`src/rtl/wb_write_arbiter.sv`:
```
// wb_write_arbiter: merges pipeline writebacks and queued muldiv results onto one registered
// register-file write port, and tracks muldiv destinations still in flight for decode stalls.
module wb_write_arbiter #(
    parameter int AddrL = 5,
    parameter int WL    = 32,
    parameter int Depth = 4
) (
    input  logic                    clk,
    input  logic                    rst,
    input  logic                    wb_regwrite,
    input  logic [AddrL-1:0]        wb_reg,
    input  logic [WL-1:0]           wb_data,
    input  logic                    md_valid,
    input  logic [AddrL-1:0]        md_reg,
    input  logic [WL-1:0]           md_data,
    output logic                    md_ready,
    input  logic                    issue_valid,
    input  logic [AddrL-1:0]        issue_reg,
    input  logic [AddrL-1:0]        chk_reg1,
    input  logic [AddrL-1:0]        chk_reg2,
    output logic                    stall,
    output logic                    rf_regwrite,
    output logic [AddrL-1:0]        rf_reg,
    output logic [WL-1:0]           rf_data,
    output logic [$clog2(Depth):0]  pending_cnt,
    output logic                    ovf
);
    localparam int PW = $clog2(Depth);
    localparam int NR = 2 ** AddrL;
    localparam logic [PW:0]   FULL  = (PW+1)'(Depth);
    localparam logic [PW-1:0] P_ONE = PW'(1);

    logic [AddrL-1:0] r_mem_reg [Depth];
    logic [WL-1:0]    r_mem_data [Depth];
    logic [PW-1:0]    r_wp, r_rp;
    logic [PW:0]      r_cnt;
    logic [NR-1:0]    r_pend;
    logic             w_wb_take, w_push, w_pop;
    logic [AddrL-1:0] w_head_reg;
    logic [WL-1:0]    w_head_data;

    assign w_wb_take   = wb_regwrite && (wb_reg != '0);
    assign md_ready    = r_cnt < FULL;
    assign w_push      = md_valid && md_ready;
    assign w_pop       = !w_wb_take && (r_cnt != '0);
    assign w_head_reg  = r_mem_reg[r_rp];
    assign w_head_data = r_mem_data[r_rp];
    assign pending_cnt = r_cnt;
    assign stall       = ((chk_reg1 != '0) && r_pend[chk_reg1]) || ((chk_reg2 != '0) && r_pend[chk_reg2]);

    always_ff @(posedge clk) begin
        if (w_push) begin
            r_mem_reg[r_wp]  <= md_reg;
            r_mem_data[r_wp] <= md_data;
        end
    end

    always_ff @(posedge clk or negedge rst) begin
        if (!rst) begin
            r_wp        <= '0;
            r_rp        <= '0;
            r_cnt       <= '0;
            r_pend      <= '0;
            rf_regwrite <= 1'b0;
            rf_reg      <= '0;
            rf_data     <= '0;
            ovf         <= 1'b0;
        end else begin
            r_cnt <= r_cnt + {{PW{1'b0}}, w_push} - {{PW{1'b0}}, w_pop};
            if (w_push)
                r_wp <= r_wp + P_ONE;
            if (w_pop)
                r_rp <= r_rp + P_ONE;
            if (md_valid && !md_ready)
                ovf <= 1'b1;
            if (w_wb_take) begin
                rf_regwrite <= 1'b1;
                rf_reg      <= wb_reg;
                rf_data     <= wb_data;
            end else if (w_pop) begin
                rf_regwrite <= w_head_reg != '0;
                rf_reg      <= w_head_reg;
                rf_data     <= w_head_data;
            end else begin
                rf_regwrite <= 1'b0;
            end
            // a coincident issue to the register being retired must leave it pending
            if (w_pop && (w_head_reg != '0))
                r_pend[w_head_reg] <= 1'b0;
            if (issue_valid && (issue_reg != '0))
                r_pend[issue_reg] <= 1'b1;
        end
    end
endmodule

```
`config.mk`:
```
export PLATFORM = asap7
export DESIGN_NAME = wb_write_arbiter
export DESIGN_NICKNAME = d
export VERILOG_FILES = /design/src/rtl/wb_write_arbiter.sv
export SDC_FILE = /design/constraint.sdc
export NUM_CORES = 1
export LEC_CHECK = 0
export BUFFER_PORTS_ARGS = -buffer_cell BUFx2_ASAP7_75t_R
export CORE_UTILIZATION = 59
export CORNER = BC
export CTS_CLUSTER_SIZE = 30
export DETAILED_ROUTE_END_ITERATION = 12
export GPL_TIMING_DRIVEN = 0
export PLACE_DENSITY = 0.82
export SLEW_MARGIN = 20
export SYNTH_ARGS = -nofsm -noshare
export SYNTH_HDL_FRONTEND = slang
export SYNTH_SLANG_ARGS = --single-unit
```
`constraint.sdc`:
```
# times in ps, capacitances in fF
create_clock -name clk -period 262 [get_ports clk]
set_input_delay 13.1 -clock clk [delete_from_list [all_inputs] [get_ports clk]]
set_output_delay 13.1 -clock clk [all_outputs]
set_load 10 [all_outputs]
```
==> results of run 1 <==
[layout make-up]
| cell class | instances | area (sq um) |
|---|---|---|
| fillers | 1202 | 53.0 |
| plain buffers | 87 | 7.49 |
| clock buffers | 44 | 5.88 |
| inverters | 149 | 6.55 |
| multi-input cells | 777 | 73.9 |
| well taps | 120 | 3.50 |
| repair buffers | 537 | 39.8 |
| clock inverters | 2 | 0.0875 |
| tie cells | 77 | 3.37 |
| flip-flops and latches | 225 | 72.3 |
[report_power, final]
part,total [mW],internal [mW],switching (mW)
Clock,0.990,0.540,0.450
Sequential,2.96,2.46,0.503
Combinational,4.47,2.24,2.23
Total,8.42,5.24,3.18
[worst register-to-register path: stages, from the launching register on]
cell and delay [ps]:
DFFASRHQNx1 45, BUFx6f 18, AND3x1 27, BUFx3 25, AO21x1 25, XOR2x2 31, AND2x2 17, FAx1 31
INVx1 10
[timing repair]
item                                    in CTS  in global routing
hold buffers                               324                 75
gates resized for setup                      3                  0
pin swaps                                    6                  4
endpoints found under the setup margin       1                  1
hold endpoints to repair                   274                 57
setup buffers                                3                  1
[stage by stage]
step | util (%) | hold slack (ps) | std cells | power [mW]
2_1_floorplan | - | -3.80 | 1315 | 6.40
3_3_place_gp | 66.5 | 27.9 | 1567 | 6.92
3_5_place_dp | 66.7 | 25.8 | 1569 | 6.97
4_1_cts | 78.0 | -28.8 | 1942 | 8.28
5_1_grt | 80.1 | -0.0302 | 2018 | 8.64
6_report | 80.1 | 1.51 | 2018 | 8.42
[logic make-up (layout without fill, tap and decap cells)]
| group | count (synthesis) | in the layout | share of synthesized area, % |
|---|---|---|---|
| buf+inv | 236 | 819 | 8.72 |
| flops | 225 | 225 | 45.1 |
| compound gates | 398 | 398 | 24.9 |
| xor+xnor | 5 | 5 | 0.500 |
| other cells | 1 | 77 | 0.0273 |
| simple gates | 372 | 372 | 20.5 |
| fa+ha+maj | 2 | 2 | 0.209 |
[Yosys cell counts (all sizes together)]
library cell | count | area (sq um)
XNOR2 | 3 | 0.481
BUF | 87 | 7.44
OR3 | 55 | 4.81
AND4 | 14 | 1.43
INV | 149 | 6.55
OA21 | 5 | 0.510
AO21 | 224 | 19.6
FA | 1 | 0.204
AOI22 | 2 | 0.292
NAND2 | 101 | 8.84
AND3 | 18 | 1.57
OA211 | 133 | 15.5
OR4 | 2 | 0.204
XOR2 | 2 | 0.321
TIEHI | 1 | 0.0437
AO32 | 1 | 0.117
AND5 | 2 | 0.233
AOI21 | 33 | 3.85
DFFASRHQN | 77 | 29.2
OR5 | 2 | 0.233
NOR2 | 159 | 13.9
OR2 | 5 | 0.437
MAJ | 1 | 0.131
AND2 | 14 | 1.22
DFFHQN | 148 | 43.2
[metal layers]
metal	routed length [microns]	share of wire [%]	vias up	global-route usage, %
M1	-	-	5352	-
M2	1350	32	7461	30.8
M3	2160	52	1199	30.5
M4	525	13	132	2.52
M5	134	3.2	2	2.73
M6	0	0	0	0
M7	0	0	-	0
[final timing paths]
path	from	to
hold reg to reg	ovf	ovf
hold / removal	wb_data[30]	rf_data[30]
setup reg to reg	pending_cnt[2]	pending_cnt[1]
min in group asynchronous	rst	rf_data[28]
setup / recovery	r_pend[7]	stall
max in group asynchronous	rst	rf_data[7]
==> results.yml, run 1 <==
synthesis:
  avgSynthCellArea_sq_um: 0.129
  synth_cell_types: 30
  synth_seq_area_share_pct: 45.1
  netlist_instances: 1239
  yosysWarnings: 1
  synth_seq_cells: 225
  syn-cell-area_sq_um: 160
global_routing:
  grt_pass1_vias: 12700
  grt_overflow: 0
  grt_pass1_wl_microns: 6200
  grt_usage_pct: 13.7
  grt_max_degree: 33
drt:
  detail-route-antenna-nets: 0
  drt_drc_violations_left: 0
  viasPerCell: 7.01
  dr_total_vias: 14100
  wirelength_microns: 4170
  post_drt_wl_per_cell_microns: 2.07
  firstDrtPassIters: 4
  drt_iter0_drc: 260
critical_path:
  critPathKind: "reg2out"
  critPathRequiredTime_ps: 249
  cp_slowest_cell: "DFFASRHQNx1"
  crit_top_cell: "OA211x2"
  path_buf_inv: 1
  reg2reg_depth: 8
  path_delay_family: "compound AO/OA/AOI/OAI gates"
  crit_path_max_fanout: 3
  path_cells: "NAND2x1 > OA211x2 > OR3x1 > OA211x2 > OA211x2 > OR3x1 > BUFx6f"
  crit_cells: 7
  r2r_slack_ps: 19
  worstPathArrival_ps: 262
  slowest_delay_ps: 49
  end_kind: "output port"
  cp-start-kind: "register"
clock_tree:
  cts.clk_slew.worst_paths_ps: 12
  htreeDepth: 1
  cts_root_buf: "BUFx4"
  cts_sinks: 225
  clk_latency_ps: 73
  clockBufferDepth: 3
  cts_buffers: 26
  cts_tree: "done"
timing:
  hold_violations: 0
  worstMarginPinSlew_ps: 91.8
  setup_slack_ps: -13.1
  fin_crit_sh_pct: 105
  setup_tns_ps: -13.1
  finalSetupViolations: 1
  slew_headroom_pct: 71.3
  drv_slew: 0
  fin_crit_ps: 275
  clock_skew_ps: 5.94
  fmax_ghz: 3.63
  rsz0062_at_grt: "true"
floorplan:
  dieWidth_microns: 18.5
  fp.coreArea_sq_um: 266
  start_util_pct: 60.3
  num_rows: 60
  die_area_sq_um: 342
  io_pins: 138
  die_y_microns: 18.5
placed_design:
  dp_hpwl_microns: 2520
  postPlaceCellArea_sq_um: 177
  place.gp.congestion: 0.574
  place_ws_ps: 22.6
  port_buffers: 132
power_and_ir_drop:
  p_leak_nw: 120
  peakVddDrop_uv: 24400
  power_density_nw_per_um2: 39600
hold_path:
  hold_class: "in2reg"
  holdPathStages: 6
finish:
  layout_common_cells: "607 x BUFx2, 224 x AO21x1, 159 x NOR2x1"
  drive_gt1_share_pct: 43.8
  regMostFlops: "r_mem_data"
  largest_register_ffs: 128
  reg_top3: "r_mem_data x128, rf_data x32, r_pend x31"
  antennaDiodeCount: 0
  layout_commonest_cell: "BUFx2"
  nNetsFinal: 1975
  fin_area_sq_um: 213
  syn2layout_area_growth_pct: 32.8
run_status:
  status: "finished with violations"
  violations: "negative setup slack"
flow_run:
  cap_violations: 0
Power figures use the tool's default switching activity.
==> run 2, diff against run 1 <==
- CORE_MARGIN: default -> 0.75
==> results.yml, run 2 (same netlist as run 1, synthesis figures left out) <==
finish:
  reg_top3: "r_mem_data x128, rf_data x32, r_pend x31"
  syn2layout_area_growth_pct: 33.8
  antennaDiodeCount: 0
  utilization_pct: 80.4
  nNetsFinal: 1983
  largest_register_ffs: 128
  drive_gt1_share_pct: 44.2
  layout_commonest_cell: "BUFx2"
  layout_common_cells: "618 x BUFx2, 224 x AO21x1, 159 x NOR2x1"
  regMostFlops: "r_mem_data"
timing:
  worstMarginPinSlew_ps: 77.1
  fin_crit_ps: 279
  finalSetupViolations: 1
  slew_headroom_pct: 75.9
  fmax_ghz: 3.58
  rsz0062_at_grt: "true"
  drv_slew: 0
  fin_crit_sh_pct: 107
  clock_skew_ps: 7.36
  setup_slack_ps: -17.4
  hold_violations: 0
drt:
  drt_drc_violations_left: 0
  post_drt_wl_per_cell_microns: 2.14
  detail-route-antenna-nets: 0
  drt_iter0_drc: 384
  viasPerCell: 7.07
  firstDrtPassIters: 4
  dr_total_vias: 14300
  wirelength_microns: 4330
power_and_ir_drop:
  power_mw: 8.59
  peakVddDrop_uv: 22000
  power_density_nw_per_um2: 40100
  p_leak_nw: 121
run_status:
  status: "finished with violations"
  violations: "negative setup slack"
critical_path:
  path_delay_family: "compound AO/OA/AOI/OAI gates"
  path_buf_inv: 1
  end_kind: "output port"
  crit_top_cell: "OA211x2"
  cp_slowest_cell: "DFFASRHQNx1"
  worstPathArrival_ps: 266
  critPathRequiredTime_ps: 249
  crit_path_max_fanout: 3
  path_cells: "NAND2x1 > OA211x2 > OR3x1 > OA211x2 > OA211x2 > OR3x1 > BUFx6f"
  cp-start-kind: "register"
  critPathKind: "reg2out"
  slowest_delay_ps: 52
global_routing:
  grt_usage_pct: 14.9
  grt_pass1_vias: 12900
  grt_pass1_wl_microns: 6320
  grt_overflow: 0
  grt_max_degree: 33
clock_tree:
  cts.clk_slew.worst_paths_ps: 13
  cts_root_buf: "BUFx4"
  clockBufferDepth: 3
  cts_tree: "done"
  htreeDepth: 1
  clk_latency_ps: 75
  cts_sinks: 225
  cts_buffers: 26
floorplan:
  die_y_microns: 18.0
  fp.coreArea_sq_um: 267
  num_rows: 60
  dieWidth_microns: 18.0
  start_util_pct: 60.1
  die_area_sq_um: 323
  io_pins: 138
placed_design:
  place.gp.congestion: 0.565
  port_buffers: 132
  dp_hpwl_microns: 2500
  place_ws_ps: 21.2
hold_path:
  hold_class: "in2reg"
flow_run:
  cap_violations: 0
-- run 2: stage by stage --
stage / cells / TNS [ps] / hold WS, ps / cell area [sq um]
floorplan: 1315 / 0 / -3.80 / 164
global placement: 1567 / 0 / 27.8 / 177
detailed placement: 1569 / 0 / 22.0 / 177
CTS: 1947 / -17.8 / -29.4 / 209
global route: 2028 / -24.9 / -0.754 / 215
finish: 2028 / -17.4 / 1.14 / 215
-- run 2: path summary, 6_finish.rpt --
check	startpoint	end	slack [ps]	cells past startpoint
hold / removal	wb_data[12]	rf_data[12]	1	6
min in group asynchronous	rst	rf_data[27]	3	6
setup / recovery	r_pend[7]	stall	-17	7
hold reg to reg	r_pend[21]	r_pend[21]	50	2
setup reg to reg	pending_cnt[2]	pending_cnt[2]	13	9
max in group asynchronous	rst	rf_data[0]	166	8
-- run 2: layout make-up --
class | instances | area, sq um
plain buffers | 87 | 7.49
fillers | 1205 | 52.3
inverters | 149 | 6.55
well taps | 120 | 3.50
flip-flops and latches | 225 | 72.3
multi-input cells | 777 | 73.9
repair buffers | 545 | 40.3
tie cells | 77 | 3.37
clock buffers | 48 | 7.01
-- run 2: worst min-delay path, stage by stage --
cell and delay (ps):
BUFx2 11, BUFx2 12, BUFx2 12, BUFx2 12
AO21x1 14, BUFx2 13
-- run 2: per-layer routing --
layer  wire length, microns  track usage (%)  vias to the layer above  part of all wire [%]
M7                        0                0                        -                     0
M6                        0                0                        0                     0
M5                      130             3.03                        0                   3.0
M4                      514             3.10                      148                    12
M3                     2310             33.5                     1200                    53
M2                     1380             32.7                     7614                    32
M1                        -                -                     5370                     -
-- run 2: what timing repair did --
item / CTS / global route
pin swaps: 4 / 0
hold endpoints to repair: 270 / 52
resized for setup: 3 / 0
hold buffers: 328 / 81
gates cloned: 0 / 0
setup buffers: 2 / 0
setup endpoints to repair: 1 / 1
-- run 2: report_power, final --
part	total (mW)	switching [mW]	leakage, nW	internal (mW)
clock network	1.13	0.469	5.86	0.661
registers	2.96	0.509	32.2	2.46
logic	4.50	2.25	82.8	2.25
==> run 3, diff against run 2 <==
- BUFFER_PORTS_ARGS: -buffer_cell BUFx2_ASAP7_75t_R -> default
- CORE_UTILIZATION: 59 -> 50
- DONT_BUFFER_PORTS: default -> 1
- PLACE_DENSITY: 0.82 -> 0.68
==> results.yml, run 3 (same netlist as run 1, synthesis figures left out) <==
run_status:
  status: "finished with violations"
  violations: "negative setup slack"
placed_design:
  dp.cells: 1447
  dp_hpwl_microns: 2490
  place.gp.congestion: 0.560
  port_buffers: 0
  place_ws_ps: -17.8
timing:
  worstMarginPinSlew_ps: 157
  setup_slack_ps: -14.1
  finalSetupViolations: 1
  hold_violations: 0
  slew_headroom_pct: 50.8
  fin_crit_sh_pct: 105
  rsz0062_at_grt: "true"
  setup_tns_ps: -14.1
  clock_skew_ps: 5.39
  drv_slew: 0
  fmax_ghz: 3.62
  fin_crit_ps: 276
power_and_ir_drop:
  p_leak_nw: 119
  peakVddDrop_uv: 8700
  power_density_nw_per_um2: 39100
critical_path:
  crit_path_max_fanout: 3
  r2r_slack_ps: 5
  cp-start-kind: "register"
  end_kind: "output port"
  critPathRequiredTime_ps: 249
  critPathKind: "reg2out"
  worstPathArrival_ps: 263
drt:
  drt_iter0_drc: 310
  viasPerCell: 6.89
  dr_wl_m4_microns: 375
  detail-route-antenna-nets: 0
  firstDrtPassIters: 4
  post_drt_wl_per_cell_microns: 2.11
  dr_total_vias: 13700
  drt_drc_violations_left: 0
  drt-m2-wl_microns: 1560
  route.m3.wl_microns: 2120
  wirelength_microns: 4190
finish:
  reg_top3: "r_mem_data x128, rf_data x32, r_pend x31"
  largest_register_ffs: 128
  drive_gt1_share_pct: 42.9
  instances_no_fill: 1987
  regMostFlops: "r_mem_data"
  antennaDiodeCount: 0
  layout_commonest_cell: "BUFx2"
  layout_common_cells: "545 x BUFx2, 223 x AO21x1, 159 x NOR2x1"
  nNetsFinal: 1929
  fill_cells: 1638
  syn2layout_area_growth_pct: 31.6
global_routing:
  grt_pass1_wl_microns: 6070
  grt_usage_pct: 12.2
  grt_max_degree: 78
  grt_pass1_vias: 11900
  grt_overflow: 0
clock_tree:
  cts_root_buf: "BUFx4"
  cts_buffers: 27
  cts_sinks: 225
  cts.clk_slew.worst_paths_ps: 13
  clockBufferDepth: 3
  cts_tree: "done"
  htreeDepth: 1
  clk_latency_ps: 74
floorplan:
  io_pins: 138
  fp.coreArea_sq_um: 319
  die_y_microns: 19.4
  dieWidth_microns: 19.4
  start_util_pct: 50.3
  die_area_sq_um: 377
  num_rows: 66
flow_run:
  cap_violations: 0
hold_path:
  hold_class: "in2reg"
## run 3: changes by cell type in the layout (fill, tap and decap cells not counted), sizes merged
cell  change
BUF      -57
INV       +4
## run 3: power by group
| group | internal (mW) | switching, mW |
|---|---|---|
| registers | 2.46 | 0.506 |
| clock network | 0.646 | 0.485 |
| logic | 2.03 | 2.13 |
## run 3: repair_timing
action	CTS	global route
setup buffers	4	4
cloned	0	1
hold endpoints to repair	301	42
pin swaps	6	4
hold buffers	301	180
setup endpoints to repair	3	33
## run 3: critical path: stages, from the launching register on
cell,delay [ps]
DFFASRHQNx1,54
NAND2x1,8
OA211x2,26
OR3x1,21
AND4x1,14
OR4x1,26
OR3x2,39
## run 3: cell type report
type | instances | area, sq um | share of cell area (%)
plain buffers | 87 | 7.76 | 3.68
clock buffers | 46 | 6.79 | 3.22
clock inverters | 4 | 0.262 | 0.124
inverters | 149 | 6.58 | 3.12
multi-input cells | 777 | 74.0 | 35.1
flip-flops and latches | 225 | 72.3 | 34.3
well taps | 132 | 3.85 | 1.82
tie cells | 77 | 3.37 | 1.60
repair buffers | 490 | 36.1 | 17.1
## run 3: worst paths after layout
kind | to | cells after the start | startpoint
worst max-delay path | stall | 6 | r_pend[19]
worst min-delay path | r_pend[15] | 5 | issue_reg[0]
worst min register to register | r_pend[4] | 2 | r_pend[4]
worst max register to register | r_mem_data[3][18] | 7 | pending_cnt[2]
max in group asynchronous | rf_data[11] | 6 | rst
min in group asynchronous | rf_data[25] | 6 | rst
## run 3: per-stage QoR
| stage | power (mW) | utilization, % | hold slack, ps | area [sq um] |
|---|---|---|---|---|
| 2_1_floorplan | 6.40 | - | -3.80 | 164 |
| 3_3_place_gp | 6.77 | 52.6 | -0.566 | 168 |
| 3_5_place_dp | 6.79 | 52.6 | 1.39 | 168 |
| 4_1_cts | 8.12 | 61.9 | -51.4 | 197 |
| 5_1_grt | 8.51 | 66.2 | 0.386 | 211 |
| 6_report | 8.26 | 66.2 | 2.84 | 211 |
## run 3: metal layers
layer	global-route usage [%]	vias up	share of wire, %
M1	-	5263	-
M2	29.1	7406	37
M3	25.8	868	51
M4	2.19	147	9.0
M5	2.31	2	3.0
M6	0	2	0
M7	0	-	0.048
